===== config.mk =====
export PLATFORM = asap7
export DESIGN_NAME = als_meter_avg
export DESIGN_NICKNAME = d
export VERILOG_FILES = /design/src/rtl/als_meter_avg.sv
export SDC_FILE = /design/constraint.sdc
export NUM_CORES = 1
export LEC_CHECK = 0
export BUFFER_PORTS_ARGS = -buffer_cell BUFx2_ASAP7_75t_R
export CORE_UTILIZATION = 26
export CORNER = WC
export DETAILED_ROUTE_END_ITERATION = 16
export GPL_TIMING_DRIVEN = 0
export PLACE_DENSITY_LB_ADDON = 0.25
export SYNTH_ARGS = -nofsm -noshare
export SYNTH_HDL_FRONTEND = slang
export SYNTH_SLANG_ARGS = --single-unit

===== constraint.sdc =====
# times in ps, capacitances in fF
create_clock -name clk_i -period 1220 [get_ports clk_i]
set_input_delay 244 -clock clk_i [delete_from_list [all_inputs] [get_ports clk_i]]
set_output_delay 244 -clock clk_i [all_outputs]
set_load 10 [all_outputs]

===== src/rtl/als_meter_avg.sv =====
// als_meter_avg: ambient-light meter for the PMOD ALS sensor.
// Periodically reads the sensor over SPI, smooths the samples with a
// power-of-two moving average and drives an LED bank as PWM or a bar graph.
// Optional feature macro: ALS_PEAK_HOLD_EN adds peak_clr_i / peak_o and a
// peak dot in bar mode.
module als_meter_avg #(
    parameter int unsigned NUM_LEDS      = 8,
    parameter int unsigned SAMPLE_PERIOD = 200,
    parameter int unsigned SCK_DIV       = 4,
    parameter int unsigned AVG_LOG2      = 2
) (
    input  logic                clk_i,
    input  logic                rst_i,
    input  logic                mode_i,
`ifdef ALS_PEAK_HOLD_EN
    input  logic                peak_clr_i,
    output logic [7:0]          peak_o,
`endif
    output logic [NUM_LEDS-1:0] leds_o,
    output logic [7:0]          avg_o,
    output logic                avg_valid_o,
    output logic                overrun_o,
    output logic                cs_o,
    output logic                sck_o,
    input  logic                sdo_i
);
    localparam int unsigned TW    = $clog2(SAMPLE_PERIOD);
    localparam int unsigned DW    = $clog2(2 * SCK_DIV);
    localparam int unsigned DEPTH = 1 << AVG_LOG2;
    localparam int unsigned PW    = (AVG_LOG2 > 0) ? AVG_LOG2 : 1;
    localparam int unsigned SW    = 8 + AVG_LOG2;

    typedef enum logic [2:0] {StIdle, StSetup, StShift, StHold, StDone} state_e;

    logic [TW-1:0]       tcnt_q;
    logic                req;
    state_e              state_q;
    logic [DW-1:0]       div_q;
    logic [3:0]          bit_q;
    logic [15:0]         shreg_q;
    logic                cs_q;
    logic                sck_q;
    logic [7:0]          sample;
    logic [7:0]          buf_q [DEPTH];
    logic [PW-1:0]       wptr_q;
    logic [SW-1:0]       sum_q;
    logic [SW-1:0]       sum_d;
    logic [7:0]          avg_q;
    logic                valid_q;
    logic [7:0]          pcnt_q;
    logic [7:0]          duty_q;
    logic [15:0]         bar_prod;
    logic [7:0]          lit;
    logic [NUM_LEDS-1:0] leds_d;
    logic [NUM_LEDS-1:0] leds_q;

    assign req       = (tcnt_q == '0);
    assign overrun_o = req && (state_q != StIdle);
    assign sample    = shreg_q[11:4];
    assign sum_d     = sum_q + SW'(sample) - SW'(buf_q[wptr_q]);

    // Request timer: free-running 0..SAMPLE_PERIOD-1, request fires at 0.
    always_ff @(posedge clk_i or posedge rst_i) begin
        if (rst_i) begin
            tcnt_q <= '0;
        end else if (tcnt_q == TW'(SAMPLE_PERIOD - 1)) begin
            tcnt_q <= '0;
        end else begin
            tcnt_q <= tcnt_q + 1'b1;
        end
    end

    // SPI frame FSM with registered cs/sck; sdo sampled on the edge that raises sck.
    always_ff @(posedge clk_i or posedge rst_i) begin
        if (rst_i) begin
            state_q <= StIdle;
            div_q   <= '0;
            bit_q   <= '0;
            shreg_q <= '0;
            cs_q    <= 1'b1;
            sck_q   <= 1'b1;
        end else begin
            unique case (state_q)
                StIdle: begin
                    if (req) begin
                        cs_q    <= 1'b0;
                        div_q   <= '0;
                        state_q <= StSetup;
                    end
                end
                StSetup: begin
                    if (div_q == DW'(SCK_DIV - 1)) begin
                        div_q   <= '0;
                        bit_q   <= '0;
                        sck_q   <= 1'b0;
                        state_q <= StShift;
                    end else begin
                        div_q <= div_q + 1'b1;
                    end
                end
                StShift: begin
                    if (div_q == DW'(SCK_DIV - 1)) begin
                        sck_q   <= 1'b1;
                        shreg_q <= {shreg_q[14:0], sdo_i};
                    end
                    if (div_q == DW'(2 * SCK_DIV - 1)) begin
                        div_q <= '0;
                        if (bit_q == 4'd15) begin
                            cs_q    <= 1'b1;
                            state_q <= StHold;
                        end else begin
                            bit_q <= bit_q + 4'd1;
                            sck_q <= 1'b0;
                        end
                    end else begin
                        div_q <= div_q + 1'b1;
                    end
                end
                StHold: begin
                    if (div_q == DW'(SCK_DIV - 1)) begin
                        div_q   <= '0;
                        state_q <= StDone;
                    end else begin
                        div_q <= div_q + 1'b1;
                    end
                end
                StDone: begin
                    state_q <= StIdle;
                end
                default: begin
                    state_q <= StIdle;
                end
            endcase
        end
    end

    // Moving average: replace the oldest entry and publish the new mean next cycle.
    always_ff @(posedge clk_i or posedge rst_i) begin
        if (rst_i) begin
            for (int unsigned i = 0; i < DEPTH; i++) begin
                buf_q[i] <= '0;
            end
            wptr_q  <= '0;
            sum_q   <= '0;
            avg_q   <= '0;
            valid_q <= 1'b0;
        end else begin
            valid_q <= 1'b0;
            if (state_q == StDone) begin
                buf_q[wptr_q] <= sample;
                sum_q         <= sum_d;
                avg_q         <= 8'(sum_d >> AVG_LOG2);
                valid_q       <= 1'b1;
                wptr_q        <= (wptr_q == PW'(DEPTH - 1)) ? '0 : wptr_q + 1'b1;
            end
        end
    end

    // PWM counter; duty only reloads at the period boundary to avoid glitches.
    always_ff @(posedge clk_i or posedge rst_i) begin
        if (rst_i) begin
            pcnt_q <= '0;
            duty_q <= '0;
        end else begin
            pcnt_q <= pcnt_q + 8'd1;
            if (pcnt_q == 8'hff) begin
                duty_q <= avg_q;
            end
        end
    end

`ifdef ALS_PEAK_HOLD_EN
    logic [7:0]  peak_q;
    logic [15:0] peak_prod;
    logic [7:0]  peak_lit;

    assign peak_o    = peak_q;
    assign peak_prod = 16'(peak_q) * 16'(NUM_LEDS + 1);
    assign peak_lit  = peak_prod[15:8];

    // Peak tracker: clear loads the current average, otherwise keep the maximum.
    always_ff @(posedge clk_i or posedge rst_i) begin
        if (rst_i) begin
            peak_q <= '0;
        end else if (peak_clr_i) begin
            peak_q <= avg_q;
        end else if (valid_q && (avg_q > peak_q)) begin
            peak_q <= avg_q;
        end
    end
`endif

    // LED pattern: thermometer in bar mode, common PWM level otherwise.
    always_comb begin
        leds_d   = '0;
        bar_prod = 16'(avg_q) * 16'(NUM_LEDS + 1);
        lit      = bar_prod[15:8];
        for (int unsigned i = 0; i < NUM_LEDS; i++) begin
            if (mode_i) begin
                leds_d[i] = ({24'd0, lit} > i);
`ifdef ALS_PEAK_HOLD_EN
                if (peak_lit == 8'(i + 1)) begin
                    leds_d[i] = 1'b1;
                end
`endif
            end else begin
                leds_d[i] = (pcnt_q < duty_q);
            end
        end
    end

    // Registered LED outputs.
    always_ff @(posedge clk_i or posedge rst_i) begin
        if (rst_i) begin
            leds_q <= '0;
        end else begin
            leds_q <= leds_d;
        end
    end

    assign leds_o      = leds_q;
    assign avg_o       = avg_q;
    assign avg_valid_o = valid_q;
    assign cs_o        = cs_q;
    assign sck_o       = sck_q;

endmodule


===== asap7_excerpts/config.mk =====
# From asap7/config.mk (excerpt)
# The design's config.mk overrides what is set with ?=.
export DONT_USE_CELLS          = *x1p*_ASAP7* *xp*_ASAP7*
export DONT_USE_CELLS          += SDF* ICG*
export IO_PLACER_H             ?= M4
export IO_PLACER_V             ?= M5
export MIN_ROUTING_LAYER       ?= M2
export MIN_CLK_ROUTING_LAYER   ?= M4
export MAX_ROUTING_LAYER       ?= M7

===== asap7_excerpts/tech.lef =====
# From asap7/lef/asap7_tech_1x_201209.lef (excerpt)
LAYER M1
  TYPE ROUTING ;
  DIRECTION VERTICAL ;
  PITCH 0.036 ;
  WIDTH 0.018 ;
END M1
LAYER M2
  TYPE ROUTING ;
  DIRECTION HORIZONTAL ;
  WIDTH 0.018 ;
  PITCH 0.045 0.036 ;
END M2
LAYER M3
  TYPE ROUTING ;
  DIRECTION VERTICAL ;
  PITCH 0.036 ;
  WIDTH 0.018 ;
END M3
LAYER M4
  TYPE ROUTING ;
  DIRECTION HORIZONTAL ;
  PITCH 0.048 ;
  WIDTH 0.024 ;
END M4
LAYER M5
  TYPE ROUTING ;
  DIRECTION VERTICAL ;
  PITCH 0.048 ;
  WIDTH 0.024 ;
END M5
LAYER M6
  TYPE ROUTING ;
  DIRECTION HORIZONTAL ;
  PITCH 0.064 ;
  WIDTH 0.032 ;
END M6
LAYER M7
  TYPE ROUTING ;
  DIRECTION VERTICAL ;
  PITCH 0.064 ;
  WIDTH 0.032 ;
  TYPE ROUTING ;
  DIRECTION VERTICAL ;
END M7
# From asap7/lef/asap7sc7p5t_28_R_1x_220121a.lef (excerpt)
SITE asap7sc7p5t
  CLASS CORE ;
  SIZE 0.054 BY 0.270 ;
END asap7sc7p5t

===== asap7_excerpts/setRC.tcl =====
# From asap7/setRC.tcl (excerpt)
# Resistance in kohm and capacitance in fF, per um of wire. Final timing uses extracted values instead.
set_layer_rc -layer M2 -resistance 4.62311E-02 -capacitance 1.84542E-01
set_layer_rc -layer M3 -resistance 3.63251E-02 -capacitance 1.53955E-01
set_layer_rc -layer M4 -resistance 2.03083E-02 -capacitance 1.89434E-01
set_layer_rc -layer M5 -resistance 1.93005E-02 -capacitance 1.71593E-01
set_layer_rc -layer M6 -resistance 1.18619E-02 -capacitance 1.76146E-01
set_layer_rc -layer M7 -resistance 1.25311E-02 -capacitance 1.47030E-01
set_wire_rc -signal -resistance 3.23151E-02 -capacitance 1.73323E-01
set_wire_rc -clock -resistance 5.13971E-02 -capacitance 1.44549E-01

===== asap7_excerpts/cells.lib =====
/* An excerpt, not the whole library; the values are those that the flow read. Cells: for some kinds
   of gate, the type with the most total area after synthesis of run 1. It also covers part of the
   worst setup path after layout of run 1. Delay tables are given for some arcs of that path, cut to
   the rows and columns near its slews and loads. Where several tables fit an arc's edges, the
   slowest sets its delay; tables that set no delay on this path are left out. Units and nominal
   conditions, the same in each file, are given once. Everything else is left out. */
/* asap7/lib/NLDM/asap7sc7p5t_AO_RVT_SS_nldm_211120.lib.gz */
library (asap7sc7p5t_AO_RVT_SS_nldm_211120) {
  delay_model : table_lookup;
  capacitive_load_unit (1,ff);
  leakage_power_unit : "1pW";
  time_unit : "1ps";
  voltage_unit : "1V";
  input_threshold_pct_fall : 50;
  input_threshold_pct_rise : 50;
  nom_temperature : 100;
  nom_voltage : 0.63;
  output_threshold_pct_fall : 50;
  output_threshold_pct_rise : 50;
  slew_lower_threshold_pct_fall : 10;
  slew_lower_threshold_pct_rise : 10;
  slew_upper_threshold_pct_fall : 90;
  slew_upper_threshold_pct_rise : 90;
  operating_conditions (PVT_0P63V_100C) {
    process : 1;
    temperature : 100;
    voltage : 0.63;
  }
  lu_table_template (delay_template_7x7_x1) {
    variable_1 : input_net_transition;
    variable_2 : total_output_net_capacitance;
  }
  cell (AO21x1_ASAP7_75t_R) {
    area : 0.08748;
    pin (Y) {
      direction : output;
      function : "(A1 * A2) + (B)";
      timing () {
        related_pin : "A2";
        timing_sense : positive_unate;
        timing_type : combinational;
        cell_fall (delay_template_7x7_x1) {
          index_1 ("20, 40");
          index_2 ("1.44, 2.88, 5.76");
          values ( \
            "37.2763, 45.1823, 59.6192", \
            "42.9665, 50.8931, 65.2625" \
          );
        }
      }
    }
    pin (A1) {
      direction : input;
      capacitance : 0.514506;
      rise_capacitance : 0.514506;
      fall_capacitance : 0.50706;
    }
    pin (A2) {
      direction : input;
      capacitance : 0.528252;
      rise_capacitance : 0.528014;
      fall_capacitance : 0.528252;
    }
    pin (B) {
      direction : input;
      capacitance : 0.529141;
      rise_capacitance : 0.525341;
      fall_capacitance : 0.529141;
    }
  }
  cell (AOI21x1_ASAP7_75t_R) {
    area : 0.11664;
    leakage_power () {
      value : 1808.77;
    }
    pin (Y) {
      direction : output;
      function : "(!A1 * !B) + (!A2 * !B)";
    }
    pin (A1) {
      direction : input;
      capacitance : 1.02945;
      rise_capacitance : 1.02081;
      fall_capacitance : 1.02945;
    }
    pin (A2) {
      direction : input;
      capacitance : 0.885352;
      rise_capacitance : 0.885352;
      fall_capacitance : 0.883103;
    }
    pin (B) {
      direction : input;
      capacitance : 1.06635;
      rise_capacitance : 1.06635;
      fall_capacitance : 1.06424;
    }
  }
}
/* asap7/lib/NLDM/asap7sc7p5t_INVBUF_RVT_SS_nldm_220122.lib.gz */
library (asap7sc7p5t_INVBUF_RVT_SS_nldm_211120) {
  lu_table_template (delay_template_7x7_x1) {
    variable_1 : input_net_transition;
    variable_2 : total_output_net_capacitance;
  }
  cell (BUFx2_ASAP7_75t_R) {
    area : 0.0729;
    pin (Y) {
      direction : output;
      function : "A";
      timing () {
        related_pin : "A";
        timing_sense : positive_unate;
        timing_type : combinational;
        cell_rise (delay_template_7x7_x1) {
          index_1 ("20, 40, 80");
          index_2 ("5.76, 11.52");
          values ( \
            "44.8399, 63.53", \
            "51.6744, 70.2806", \
            "62.1418, 80.8792" \
          );
        }
      }
    }
    pin (A) {
      direction : input;
      capacitance : 0.5065;
      rise_capacitance : 0.5065;
      fall_capacitance : 0.506375;
    }
  }
}
/* asap7/lib/NLDM/asap7sc7p5t_OA_RVT_SS_nldm_211120.lib.gz */
library (asap7sc7p5t_OA_RVT_SS_nldm_211120) {
  lu_table_template (delay_template_7x7_x1) {
    variable_1 : input_net_transition;
    variable_2 : total_output_net_capacitance;
  }
  cell (OA211x2_ASAP7_75t_R) {
    area : 0.11664;
    pin (Y) {
      direction : output;
      function : "(A1 * B * C) + (A2 * B * C)";
      timing () {
        related_pin : "C";
        timing_sense : positive_unate;
        timing_type : combinational;
        when : "(A1 * A2 * B)";
        cell_fall (delay_template_7x7_x1) {
          index_1 ("10, 20");
          index_2 ("1.44, 2.88");
          values ( \
            "56.8892, 63.1709", \
            "60.2558, 66.5479" \
          );
        }
      }
    }
    pin (A1) {
      direction : input;
      capacitance : 0.452518;
      rise_capacitance : 0.450054;
      fall_capacitance : 0.452518;
    }
    pin (A2) {
      direction : input;
      capacitance : 0.481403;
      rise_capacitance : 0.481403;
      fall_capacitance : 0.480953;
    }
    pin (B) {
      direction : input;
      capacitance : 0.364942;
      rise_capacitance : 0.364942;
      fall_capacitance : 0.359935;
    }
    pin (C) {
      direction : input;
      capacitance : 0.375156;
      rise_capacitance : 0.375156;
      fall_capacitance : 0.368269;
    }
  }
  cell (OA21x2_ASAP7_75t_R) {
    area : 0.10206;
    leakage_power () {
      value : 2495.68;
    }
    pin (Y) {
      direction : output;
      function : "(A1 * B) + (A2 * B)";
    }
    pin (A1) {
      direction : input;
      capacitance : 0.513005;
      rise_capacitance : 0.508331;
      fall_capacitance : 0.513005;
    }
    pin (A2) {
      direction : input;
      capacitance : 0.542924;
      rise_capacitance : 0.542924;
      fall_capacitance : 0.542145;
    }
    pin (B) {
      direction : input;
      capacitance : 0.531608;
      rise_capacitance : 0.531608;
      fall_capacitance : 0.525547;
    }
  }
}
/* asap7/lib/NLDM/asap7sc7p5t_SEQ_RVT_SS_nldm_220123.lib */
library (asap7sc7p5t_SEQ_RVT_SS_nldm_220123) {
  cell (DFFASRHQNx1_ASAP7_75t_R) {
    area : 0.37908;
    leakage_power () {
      value : 4004.39;
    }
    pin (QN) {
      direction : output;
      function : "IQN";
    }
    pin (CLK) {
      direction : input;
      capacitance : 0.433982;
      rise_capacitance : 0.433982;
      fall_capacitance : 0.433396;
    }
    pin (D) {
      direction : input;
      capacitance : 0.527811;
      rise_capacitance : 0.527811;
      fall_capacitance : 0.521693;
    }
    pin (RESETN) {
      direction : input;
      capacitance : 0.704025;
      rise_capacitance : 0.704025;
      fall_capacitance : 0.701066;
    }
    pin (SETN) {
      direction : input;
      capacitance : 1.02641;
      rise_capacitance : 1.02641;
      fall_capacitance : 1.0259;
    }
    ff (IQN,IQNN) {
      clear : "!SETN";
      clocked_on : "CLK";
      next_state : "!D";
      preset : "!RESETN";
    }
  }
}
/* asap7/lib/NLDM/asap7sc7p5t_SIMPLE_RVT_SS_nldm_211120.lib.gz */
library (asap7sc7p5t_SIMPLE_RVT_SS_nldm_211120) {
  lu_table_template (delay_template_7x7_x1) {
    variable_1 : input_net_transition;
    variable_2 : total_output_net_capacitance;
  }
  cell (AND2x2_ASAP7_75t_R) {
    area : 0.08748;
    leakage_power () {
      value : 2258.46;
    }
    pin (Y) {
      direction : output;
      function : "(A * B)";
      timing () {
        related_pin : "A";
        timing_sense : positive_unate;
        timing_type : combinational;
        cell_fall (delay_template_7x7_x1) {
          index_1 ("10, 20, 40");
          index_2 ("1.44, 2.88");
          values ( \
            "31.3607, 36.1011", \
            "34.9035, 39.6551", \
            "42.3114, 47.0452" \
          );
        }
      }
    }
    pin (A) {
      direction : input;
      capacitance : 0.447496;
      rise_capacitance : 0.447496;
      fall_capacitance : 0.437154;
    }
    pin (B) {
      direction : input;
      capacitance : 0.490388;
      rise_capacitance : 0.489888;
      fall_capacitance : 0.490388;
    }
  }
  cell (FAx1_ASAP7_75t_R) {
    area : 0.20412;
    pin (CON) {
      direction : output;
      function : "(!A * !B) + (!A * !CI) + (!B * !CI)";
      timing () {
        related_pin : "CI";
        timing_sense : negative_unate;
        timing_type : combinational;
        when : "(A * !B)";
        cell_fall (delay_template_7x7_x1) {
          index_1 ("40, 80, 160");
          index_2 ("1.44, 2.88");
          values ( \
            "38.2585, 50.8605", \
            "50.4605, 65.0699", \
            "67.4817, 86.9333" \
          );
        }
      }
    }
    pin (SN) {
      direction : output;
      function : "(A * B * !CI) + (A * !B * CI) + (!A * B * CI) + (!A * !B * !CI)";
    }
    pin (A) {
      direction : input;
      capacitance : 1.68142;
      rise_capacitance : 1.68142;
      fall_capacitance : 1.67812;
    }
    pin (B) {
      direction : input;
      capacitance : 1.83977;
      rise_capacitance : 1.83875;
      fall_capacitance : 1.83977;
    }
    pin (CI) {
      direction : input;
      capacitance : 1.3961;
      rise_capacitance : 1.3915;
      fall_capacitance : 1.3961;
    }
  }
  cell (NAND2x1_ASAP7_75t_R) {
    area : 0.08748;
    leakage_power () {
      value : 1019.9;
    }
    pin (Y) {
      direction : output;
      function : "(!A) + (!B)";
    }
    pin (A) {
      direction : input;
      capacitance : 0.924899;
      rise_capacitance : 0.924899;
      fall_capacitance : 0.89242;
    }
    pin (B) {
      direction : input;
      capacitance : 0.924444;
      rise_capacitance : 0.924352;
      fall_capacitance : 0.924444;
    }
  }
  cell (XNOR2x2_ASAP7_75t_R) {
    area : 0.16038;
    pin (Y) {
      direction : output;
      function : "(A * B) + (!A * !B)";
      timing () {
        related_pin : "B";
        timing_sense : positive_unate;
        timing_type : combinational;
        when : "A";
        cell_rise (delay_template_7x7_x1) {
          index_1 ("20, 40");
          index_2 ("1.44, 2.88");
          values ( \
            "36.9733, 42.9081", \
            "43.8652, 49.7639" \
          );
        }
      }
    }
    pin (A) {
      direction : input;
      capacitance : 0.902191;
      rise_capacitance : 0.901377;
      fall_capacitance : 0.902191;
    }
    pin (B) {
      direction : input;
      capacitance : 0.858791;
      rise_capacitance : 0.858791;
      fall_capacitance : 0.773648;
    }
  }
}

# The excerpt's cells in the synthesized netlist of run 1

Instances and area:

| cell type                     | count | area of all instances (um^2) |
|---|---|---|
| DFFASRHQNx1                   | 101   | 38.287 |
| AND2x2                        | 53    | 4.636 |
| AOI21x1                       | 39    | 4.549 |
| NAND2x1                       | 51    | 4.461 |
| AO21x1                        | 34    | 2.974 |
| OA21x2                        | 29    | 2.960 |
| XNOR2x2                       | 13    | 2.085 |
| BUFx2                         | 27    | 1.968 |
| FAx1                          | 8     | 1.633 |
| OA211x2                       | 13    | 1.516 |
| types not in the excerpt (22) | 195   | 17.933 |
| total                         | 563   | 83.004 |

# Worst setup path after layout of run 1, arc by arc

Loads are pin plus wire capacitance. Wire resistance can move a delay away from a plain table lookup.

Path type: reg-to-reg
Clock arrival at the launching flip-flop: 96.7 ps

Arc by arc:

| cell type   | arc       | transitions  | wire delay to the input (ps) | slew at the input (ps) | load (fF) | cell delay (ps) |
|---|---|---|---|---|---|---|
| DFFASRHQNx1 | CLK -> QN | rise -> rise | 0.0                          | 41.2                   | 2.67      | 107.8 |
| BUFx2       | A -> Y    | rise -> rise | 0.2                          | 59.8                   | 8.18      | 64.2 |
| BUFx2       | A -> Y    | rise -> rise | 1.5                          | 66.8                   | 8.40      | 66.8 |
| OR2x2       | A -> Y    | rise -> rise | 1.2                          | 68.5                   | 1.20      | 46.3 |
| OAI21x1     | B -> Y    | rise -> fall | 0.1                          | 17.3                   | 0.57      | 14.7 |
| AO21x1      | A2 -> Y   | fall -> fall | 0.0                          | 30.6                   | 1.64      | 41.3 |
| FAx1        | CI -> CON | fall -> rise | 0.2                          | 24.9                   | 3.64      | 71.4 |
| FAx1        | CON -> SN | rise -> fall | 0.0                          | 140.2                  | 2.35      | 61.6 |
| INVx1       | A -> Y    | fall -> rise | 0.2                          | 117.3                  | 1.46      | 41.7 |
| FAx1        | CI -> CON | rise -> fall | 0.1                          | 51.4                   | 1.55      | 42.7 |
| AO21x1      | B -> Y    | fall -> fall | 0.1                          | 51.8                   | 1.30      | 45.4 |
| AO221x1     | B1 -> Y   | fall -> fall | 0.2                          | 25.2                   | 0.58      | 45.1 |
| AND2x2      | A -> Y    | fall -> fall | 0.0                          | 19.5                   | 1.53      | 35.0 |
| OA211x2     | C -> Y    | fall -> fall | 0.1                          | 15.9                   | 1.72      | 60.1 |
| OR3x1       | B -> Y    | fall -> fall | 0.1                          | 27.5                   | 1.12      | 50.3 |
| AOI21x1     | A1 -> Y   | fall -> rise | 0.1                          | 25.1                   | 0.90      | 20.2 |
| XNOR2x2     | B -> Y    | rise -> rise | 0.1                          | 30.5                   | 0.59      | 37.1 |

Data arrival time: 952.7 ps
Data required time: 1290.2 ps
Path slack: 337.5 ps

==> summary.txt, run 1 <==
Setup Total Neg Slack - 0 ps
Worst-margin pin slew - 191 ps
Final HPWL DP - 1090 um
Startpoint types - register
Max Cap Viol - 0
Site Rows - 65
Final worst path period share - 72.3%
Area Growth Syn to Fin - 14.8%
Worst setup path endpoint - sum_q[8]
Min-Delay Path Class - reg2reg
Post-placement cell count - 818
Worst-case reg-to-reg path depth - 15
Ports - 24
Clock transition at the registers of the reported paths - 43 ps
Total setup buffers inserted after CTS - 0
Synth Area per Inst - 0.147 um^2
Grt ovf - 0
Post-route DRC violation count - 0
Fin. Hold Viols - 0
Post-DRT Antenna Nets - 0
Max Clk Rate - 1130 MHz
Ant. Diodes - 0
CP startpoint - wptr_q[0]
Worst R2R End - sum_q[8]
Final setup violation count - 0
RSZ-0062 raised after global routing - no
Total CTS buffers - 9
Clk sink count - 101
Yosys reg bits - 101
Cells after Synth - 563
Clock skew - 7.85 ps
Chip Width - 19.9 um
Routed wl M4 - 64 um
Crit path kind - reg2reg
Non-Filler Instances - 832
Warnings, synthesis - 1
GRT Util Overall - 4.74%
GP Congestion - 0.535
Largest net degree at the start of global routing - 38
Worst R2R Setup Slack - 337 ps
Number of global-route vias before repair - 4,722
Drt wl/cell - 1.72 um
DR iter-0 viols - 89
Routed M2 length - 638 um
Max Root-Sink Buffers - 2
Root buffer cell - BUFx4
CP endpoint kind - register
Rel. slew slack - 40.3%
Worst r2r src - wptr_q[0]
Core footprint - 313 um^2
Status - finished, final reports clean
DR vias - 5,050
Initial core utilization - 26.5%
CP required - 1290 ps
Fin crit period - 883 ps
Post-synthesis sequential area ratio - 46.1%
Final WL - 1430 um
CTS Hold Bufs - 0
CP Data Arrival Time - 953 ps
Die area - 395 um^2
Die height - 19.9 um
Final hold slack - 79.9 ps
Final #Nets - 711
First-pass GRT wire length - 2390 um
CTS tree - done
Distinct cells, synth - 32
Fin. max-slew vios - 0
M3 wire len - 707 um
Max FO, Critical Path - 10
Worst VDD drop - 0.547 mV
1st-pass router iterations - 4
H-tree depth - 3
Worst-Skew Late Latency - 98 ps
Buffers on Ports - 23
Drt via density - 6.07
Post-CTS Resized - 0
Leak - 1200 nW
Synth Cell Area - 83.0 um^2
Hold Startpoint - buf_q[22]
Share of cells above drive strength 1 - 31.9%
Pwr per Cell Area - 1020 nW/um^2
cell usage in the layout, fill, tap and decap left out, types with 4 or more instances in the layout:
cell	Yosys	final
MAJx2	5	5
AO21x1	34	34
INVx1	58	57
FAx1	8	8
XOR2x2	16	16
OAI22x1	4	4
OR3x1	19	19
XNOR2x2	13	13
BUFx4	0	9
AND4x1	6	6
AND3x1	15	15
DFFASRHQNx1	101	101
OA211x2	13	13
TIEHIx1	1	101
OA21x2	29	29
BUFx2	27	51
NAND2x1	51	51
OAI21x1	16	16
AOI21x1	39	39
AOI22x1	4	4
OR2x2	20	20
AND2x2	53	53
NOR2x1	13	13
cell families after synthesis:
logic type / count (synthesis) / synth area share [%]
adder cells (fa/ha/maj): 13 / 2.76
buffers and inverters: 89 / 6.24
other: 1 / 0.0527
AND/OR/NAND/NOR: 181 / 19.3
AO/OA/AOI/OAI: 149 / 19.9
XOR/XNOR: 29 / 5.60
flip-flops: 101 / 46.1
synthesized netlist by cell type (all sizes together):
cell / n / area share [%]
OAI21: 16 / 2.2
NOR2: 13 / 1.4
AOI22: 4 / 0.70
INV: 59 / 3.1
AO221: 3 / 0.53
FA: 8 / 2.0
NAND3: 1 / 0.19
AND2: 53 / 5.6
AOI21: 39 / 5.5
OR3: 19 / 2.0
OR2: 20 / 2.1
AND3: 15 / 1.6
OA211: 13 / 1.8
AND4: 6 / 0.74
XOR2: 16 / 3.1
OA21: 29 / 3.6
OA22: 3 / 0.53
AO32: 1 / 0.14
MAJ: 5 / 0.79
NAND2: 51 / 5.4
AO21: 34 / 3.6
OR4: 3 / 0.37
AO31: 1 / 0.28
BUF: 30 / 3.1
OAI22: 4 / 0.70
XNOR2: 13 / 2.5
TIEHI: 1 / 0.053
DFFASRHQN: 101 / 46
AO22: 2 / 0.32
worst max-delay path, stage by stage (launching register included):
cell and delay [ps]:
DFFASRHQNx1 108, BUFx2 64, BUFx2 67, OR2x2 46, OAI21x1 15, AO21x1 41
FAx1 133, INVx1 42, FAx1 43, AO21x1 45, AO221x1 45, AND2x2 35
OA211x2 60, OR3x1 50, AOI21x1 20, XNOR2x2 37
final cells by class:
cell class,count,area [um^2]
Buffer,30,2.58
Clock buffer,14,1.75
Fill cell,1472,217
Inverter,59,2.64
Multi-Input combinational cell,372,39.5
Sequential cell,101,38.3
Tap cell,130,3.79
Tie cell,101,4.42
Timing Repair Buffer,25,2.32
metrics by stage:
step	util [%]	power, mW	instance area (um^2)	worst slack, ps
finish	30.5	0.0969	95.3	337
CTS	30.5	0.0987	95.3	327
detailed placement	29.9	0.0541	93.5	333
global route	30.5	0.101	95.3	288
floorplan	-	0.0527	87.4	358
global placement	29.7	0.0536	92.8	99.8
registers in the layout, summed over array words and instances (netlist names):
name / count
sum_q: 10
duty_q: 8
pcnt_q: 8
wptr_q: 2
sck_o: 1
div_q: 3
bit_q: 4
state_q: 3
leds_o: 8
buf_q: 32
tcnt_q: 8
shreg_q: 12
cs_o: 1
avg_valid_o: 1
layer usage:
layer | track usage [%] | part of all wire (%) | vias up
M1 | - | - | 1997
M5 | 0.878 | 1.3 | 0
M7 | 0 | 0 | -
M3 | 9.57 | 49 | 114
M4 | 1.48 | 4.5 | 18
M2 | 11.1 | 45 | 2921
M6 | 0 | 0 | 0
power by group:
group	total [mW]	internal, mW	switching [mW]	leakage, nW
sequential	0.0456	0.0452	0.000219	200
combinational	0.00691	0.00169	0.00424	973
clock	0.0444	0.0207	0.0237	30.9
worst min-delay path by stage:
stage / cells past startpoint / endpoint
after global routing: 1 / buf_q[22]
after floorplan: 1 / buf_q[17]
after global placement: 1 / buf_q[21]
after CTS: 1 / buf_q[20]
final: 1 / buf_q[22]
after detailed placement: 1 / buf_q[22]
No activity file was read; power rests on OpenSTA's default activity.
==> run 2: changes to the inputs <==
==> constraint.sdc (replaced) <==
# times in ps, capacitances in fF
create_clock -name clk_i -period 750 [get_ports clk_i]
set_input_delay 150 -clock clk_i [delete_from_list [all_inputs] [get_ports clk_i]]
set_output_delay 150 -clock clk_i [all_outputs]
set_load 10 [all_outputs]
==> run 2 against run 1 <==
Effect of this change:
- largest power group unchanged
- critical path type unchanged
- via count rose by 1.7%
- setup slack worse by 340 ps
- fmax is 18% higher
- sequential power is 62% higher
- combinational power rose by 62%
- global-route usage about the same
- register-to-register slack worse by 340 ps
- sequential share of layout area shrank 0.98 points
- wire length rose by 2.5%
- non-clock buffer count grew 24
- power increased by 64%
- critical endpoint unchanged
==> summary.txt, run 2 (synthesis results as in run 1) <==
CP required - 823 ps (-467 ps)
CP Data Arrival Time - 823 ps (-130 ps)
Switch share - 31.3% (+2.2 points)
Sw power - 0.0496 mW (+77%)
Die height - 19.9 um (unchanged)
Ports - 24 (unchanged)
Worst-margin pin slew - 149 ps (-42.1 ps)
Share of cells above drive strength 1 - 34.6% (+2.7 points)
Grt ovf - 0 (unchanged)
Status - finished, final reports clean
Post-DRT Antenna Nets - 0 (unchanged)
Rel. slew slack - 53.5% (+13 points)
Final hold slack - 66.1 ps (-13.8 ps)
Fillers - 1,511 (+2.6%)
Site Rows - 65 (unchanged)
DR vias - 5,136 (+1.7%)
Max FFs per register - 32 (unchanged)
Startpoint types - register
Pwr per Cell Area - 1630 nW/um^2 (+60%)
Initial core utilization - 26.5% (unchanged)
GRT M3 Usage - 9.50% (-0.069 points)
GR peak layer - M2
Final HPWL DP - 1090 um (about the same)
Total CTS buffers - 9 (unchanged)
DR iter-0 viols - 161 (+81%)
Largest net degree at the start of global routing - 41 (+7.9%)
Fin. max-slew vios - 0 (unchanged)
Clk sink count - 101 (unchanged)
P_int - 0.108 mW (+60%)
Clock skew - 8.99 ps (+1.14 ps)
Area Growth Syn to Fin - 17.7%
Fin crit period - 750 ps (-133 ps)
H-tree depth - 3 (unchanged)
Number of global-route vias before repair - 4,713 (-0.19%)
M4 Usage GRT - 1.42% (-0.060 points)
CP endpoint kind - register
Comb pwr share - 7.1% (about the same)
Biggest regs - buf_q x32, shreg_q x12, sum_q x10
Final #Nets - 735 (+3.4%)
First-pass GRT wire length - 2360 um (-0.96%)
Worst VDD drop - 0.902 mV (+65%)
Die area - 395 um^2 (unchanged)
M2 Use GR - 11.3% (+0.14 points)
Min-Delay Path Class - in2async
Ant. Diodes - 0 (unchanged)
Chip Width - 19.9 um (unchanged)
Worst R2R Setup Slack - 0.06 ps (-337 ps)
Post-route DRC violation count - 0 (unchanged)
Max Clk Rate - 1330 MHz (+18%)
GP Congestion - 0.534 (-0.24%)
Most frequent cells in the layout - DFFASRHQNx1, TIEHIx1, BUFx2
Buffers on Ports - 23 (unchanged)
Max FO, Critical Path - 10 (unchanged)
Leak - 1260 nW (+5.0%)
RSZ-0062 raised after global routing - yes
Final setup violation count - 0 (unchanged)
Final WL - 1470 um (+2.5%)
Sequential power share - 46.6% (-0.5 points)
Post-layout util - 31.2% (+0.76 points)
Fin. Hold Viols - 0 (unchanged)
Max Root-Sink Buffers - 2 (unchanged)
Max Cap Viol - 0 (unchanged)
Root buffer cell - BUFx4
CTS tree - done
GRT Util Overall - 4.74% (about the same)
Clk pwr share - 46.3% (+0.5 points)
Clock transition at the registers of the reported paths - 47 ps (+4 ps)
Core footprint - 313 um^2 (unchanged)
Worst-Skew Late Latency - 101 ps (+3 ps)
Crit path kind - reg2reg
Drt wl/cell - 1.71 um (-0.59%)
CTS Hold Bufs - 0 (unchanged)
1st-pass router iterations - 3 (-1)
Biggest register - buf_q
Final worst path period share - 100% (+28 points)
Drt via density - 5.99 (-1.4%)
[run 2: timing repair]
action / CTS / global route
gates cloned: 1 / 0
hold endpoints to repair: 0 / 0
pin swaps: 6 / 8
gates resized for setup: 5 / 2
setup buffers: 15 / 8
setup endpoints to repair: 4 / 4
[run 2: layout make-up]
| class | instances | area [um^2] | area share [%] |
|---|---|---|---|
| multi-input combinational | 372 | 39.5 | 40.4 |
| buffer | 30 | 2.96 | 3.03 |
| tap | 130 | 3.79 | 3.88 |
| inverter | 59 | 2.68 | 2.75 |
| clock buffer | 12 | 1.50 | 1.54 |
| clock inverter | 4 | 0.335 | 0.343 |
| sequential | 101 | 38.3 | 39.2 |
| timing repair buffer | 49 | 4.20 | 4.30 |
| tie | 101 | 4.42 | 4.52 |
[run 2: final timing paths]
check	end	startpoint	depth (start not counted)
worst max-delay path	sum_q[8]	wptr_q[0]	13
worst min-delay path	pcnt_q[2]	rst_i	2
worst max register to register	sum_q[8]	wptr_q[0]	13
worst min register to register	buf_q[18]	buf_q[18]	1
max in group asynchronous	sck_o	rst_i	4
min in group clk_i	shreg_q[0]	sdo_i	2
[run 2: per-stage QoR]
| step | cell area [um^2] | TNS, ps | worst slack [ps] | std cells | total power [mW] |
|---|---|---|---|---|---|
| floorplan | 87.7 | -34.6 | -34.6 | 663 | 0.0851 |
| global placement | 93.2 | -163 | -91.2 | 816 | 0.0864 |
| detailed placement | 93.9 | -156 | -88.5 | 818 | 0.0873 |
| CTS | 97.0 | -0.625 | -0.625 | 850 | 0.162 |
| global route | 97.7 | -33.8 | -26.5 | 858 | 0.166 |
| finish | 97.7 | 0 | 0.0600 | 858 | 0.159 |
[run 2: power by group through the flow]
stage | Sequential (mW) | Combinational, mW | Clock, mW
global placement | 0.0766 | 0.00979 | 0
CTS | 0.0740 | 0.0111 | 0.0765
floorplan | 0.0765 | 0.00856 | 0
detailed placement | 0.0765 | 0.0108 | 0
global route | 0.0740 | 0.0121 | 0.0803
finish | 0.0740 | 0.0112 | 0.0736
[run 2: per-layer routing]
metal / up-vias / wire, um / part of all wire, %
M1: 2047 / - / -
M2: 2975 / 654 / 45
M3: 97 / 734 / 50
M4: 17 / 58 / 4.0
M5: 0 / 19 / 1.3
M6: 0 / 0 / 0
M7: - / 0 / 0
[run 2: worst max-delay path, stage by stage, from the launching register on]
cell         delay, ps
DFFASRHQNx1        102
BUFx6f              40
BUFx6f              35
NAND2x1             15
OA211x2             55
AO21x1              41
FAx1               128
AO22x1              60
AO221x1             47
AND2x2              34
OA211x2             57
OR3x1               49
AOI21x1             21
XNOR2x2             35
==> run 3: changes to the inputs <==
--- a/config.mk
+++ b/config.mk
@@ -6,7 +6,7 @@
 export NUM_CORES = 1
 export LEC_CHECK = 0
 export BUFFER_PORTS_ARGS = -buffer_cell BUFx2_ASAP7_75t_R
-export CORE_UTILIZATION = 26
+export CORE_UTILIZATION = 56
 export CORNER = WC
 export DETAILED_ROUTE_END_ITERATION = 16
 export GPL_TIMING_DRIVEN = 0
==> run 3 against run 2 <==
Effect of this change:
- the flow now finishes with violations (negative setup slack)
- count of clock-buffer cells in the layout down 1
- sequential power about the same
- global-route usage up 4.4 points
- die area down 49%
- cell count down 5.8%
- clock skew down 1.3 ps
- sequential cell count unchanged
- via count up 4.7%
- wire length down 3.8%
- critical endpoint unchanged
==> summary.txt, run 3 (synthesis results as in run 1) <==
Post-DRT Antenna Nets - 0 (unchanged)
Comb pwr share - 7.2% (about the same)
Root buffer cell - BUFx4
GP Congestion - 0.597 (+12%)
Post-route DRC violation count - 0 (unchanged)
Drt via density - 6.65 (+11%)
Chip Width - 14.2 um (-29%)
Final #Nets - 727 (-1.1%)
Area Growth Syn to Fin - 15.1%
Pwr per Cell Area - 1600 nW/um^2 (-1.7%)
CP required - 822 ps (about the same)
Startpoint types - register
H-tree depth - 3 (unchanged)
CTS Hold Bufs - 0 (unchanged)
Min-Delay Path Class - in2async
Grt ovf - 0 (unchanged)
Fin. Hold Viols - 0 (unchanged)
Max FO, Critical Path - 10 (unchanged)
Fin crit period - 761 ps (+10.7 ps)
Worst VDD drop - 0.733 mV (-19%)
Worst setup margin - -10.6 ps (-10.7 ps)
Share of cells above drive strength 1 - 33.9% (-0.73 points)
Status - complete, but fails checks
Biggest register - buf_q
RSZ-0062 raised after global routing - yes
Final setup violation count - 1 (+1)
Worst-margin pin slew - 158 ps (+9.14 ps)
Drt wl/cell - 1.75 um (+2.1%)
Clk pwr share - 44.3% (-2.0 points)
Number of global-route vias before repair - 5,007 (+6.2%)
Clk sink count - 101 (unchanged)
Biggest regs - buf_q x32, shreg_q x12, sum_q x10
M2 Use GR - 20.2% (+9.0 points)
Crit path kind - reg2reg
P_int - 0.103 mW (-4.6%)
Max Clk Rate - 1310 MHz (-1.4%)
CP endpoint kind - register
Buffers on Ports - 23 (unchanged)
Ant. Diodes - 0 (unchanged)
Fillers - 712 (-53%)
CTS tree - done
Ports - 24 (unchanged)
Final HPWL DP - 1070 um (-1.5%)
Total CTS buffers - 9 (unchanged)
Site Rows - 44 (-32%)
CP Data Arrival Time - 833 ps (+10 ps)
Max Cap Viol - 0 (unchanged)
Die height - 14.2 um (-29%)
Pre-CTS setup slack - -88.2 ps (+0.324 ps)
Final hold slack - 67.5 ps (+1.37 ps)
Clock skew - 7.69 ps (-1.30 ps)
Final WL - 1410 um (-3.8%)
Failing checks - negative setup slack
DR iter-0 viols - 136 (-16%)
M4 Usage GRT - 1.51% (+0.089 points)
Core footprint - 144 um^2 (-54%)
Sequential power share - 48.5% (+1.9 points)
First-pass GRT wire length - 2370 um (about the same)
Worst-Skew Late Latency - 98 ps (-3 ps)
Final worst path period share - 101% (+1.4 points)
Total power - 0.153 mW (-3.8%)
Clock transition at the registers of the reported paths - 43 ps (-4 ps)
Most frequent cells in the layout - DFFASRHQNx1, TIEHIx1, BUFx2
Max FFs per register - 32 (unchanged)
Switch share - 31.8% (+0.53 points)
GRT Util Overall - 9.12% (+4.4 points)
GR peak layer - M2
Die area - 201 um^2 (-49%)
Leak - 1240 nW (-1.8%)
1st-pass router iterations - 4 (+1)
Max Root-Sink Buffers - 2 (unchanged)
DR vias - 5,375 (+4.7%)
Setup Total Neg Slack - -10.6 ps (-10.6 ps)
GRT M3 Usage - 20.0% (+10 points)
Rel. slew slack - 50.6% (-2.9 points)
Fin. max-slew vios - 0 (unchanged)
Sw power - 0.0486 mW (-2.2%)
Initial core utilization - 57.8% (+31 points)
Largest net degree at the start of global routing - 42 (+2.4%)
==> run 3: cell count changes in the layout (fill, tap and decap cells not counted), sizes merged <==
cell,previous run,this run
INV,63,64
BUF,91,82
==> run 3: through the flow <==
stage / cells / area (um^2) / utilization, %
floorplan: 663 / 87.7 / -
global placement: 774 / 92.0 / 64.0
detailed placement: 776 / 92.7 / 64.5
CTS: 801 / 95.0 / 66.1
global route: 808 / 95.5 / 66.5
finish: 808 / 95.5 / 66.5
==> run 3: final cells by class <==
cell class              count  area (um^2)  area share (%)
clock inverters             5        0.408           0.427
flip-flops and latches    101         38.3            40.1
plain buffers              29         2.84            2.98
inverters                  59         2.67            2.79
multi-input cells         372         39.5            41.3
tie cells                 101         4.42            4.62
well taps                  88         2.57            2.69
repair buffers             42         3.59            3.75
clock buffers              11         1.27            1.33
==> run 3: final timing paths <==
check,cells after the start,start,end,slack [ps]
setup / recovery,14,wptr_q[0],sum_q[8],-11
hold / removal,2,rst_i,pcnt_q[3],68
setup reg to reg,14,wptr_q[0],sum_q[8],-11
hold reg to reg,1,buf_q[21],buf_q[21],81
max in group asynchronous,3,rst_i,cs_o,546
min in group clk_i,2,sdo_i,shreg_q[0],81
==> run 3: critical path: stages, from the launching register on <==
cell and delay (ps):
DFFASRHQNx1 108, BUFx6f 45, BUFx12f 31, OA211x2 50, AO21x1 41, FAx1 90
INVx1 40, FAx1 40, AO21x1 46, AO221x1 45, AND2x2 34, OA211x2 58
OR3x1 49, AOI21x1 21, XNOR2x2 35
==> run 3: repair_timing <==
action,CTS,global route
pin swaps,5,1
setup endpoints to repair,5,3
setup buffers,10,7
gates resized for setup,1,0
==> run 3: routing by layer <==
metal  share of wire [%]  wire [um]  up-vias
M7                     0          0        -
M6                     0          0        0
M5                   2.0         28        0
M4                   7.4        104       28
M3                    54        765      264
M2                    36        512     3052
M1                     -          -     2031
==> run 3: power groups by stage <==
stage          Clock (mW)  Sequential [mW]  Combinational, mW
2_1_floorplan           0           0.0765            0.00856
3_3_place_gp            0           0.0766            0.00958
3_5_place_dp            0           0.0765             0.0106
4_1_cts            0.0690           0.0740             0.0108
5_1_grt            0.0727           0.0740             0.0117
6_report           0.0677           0.0740             0.0110
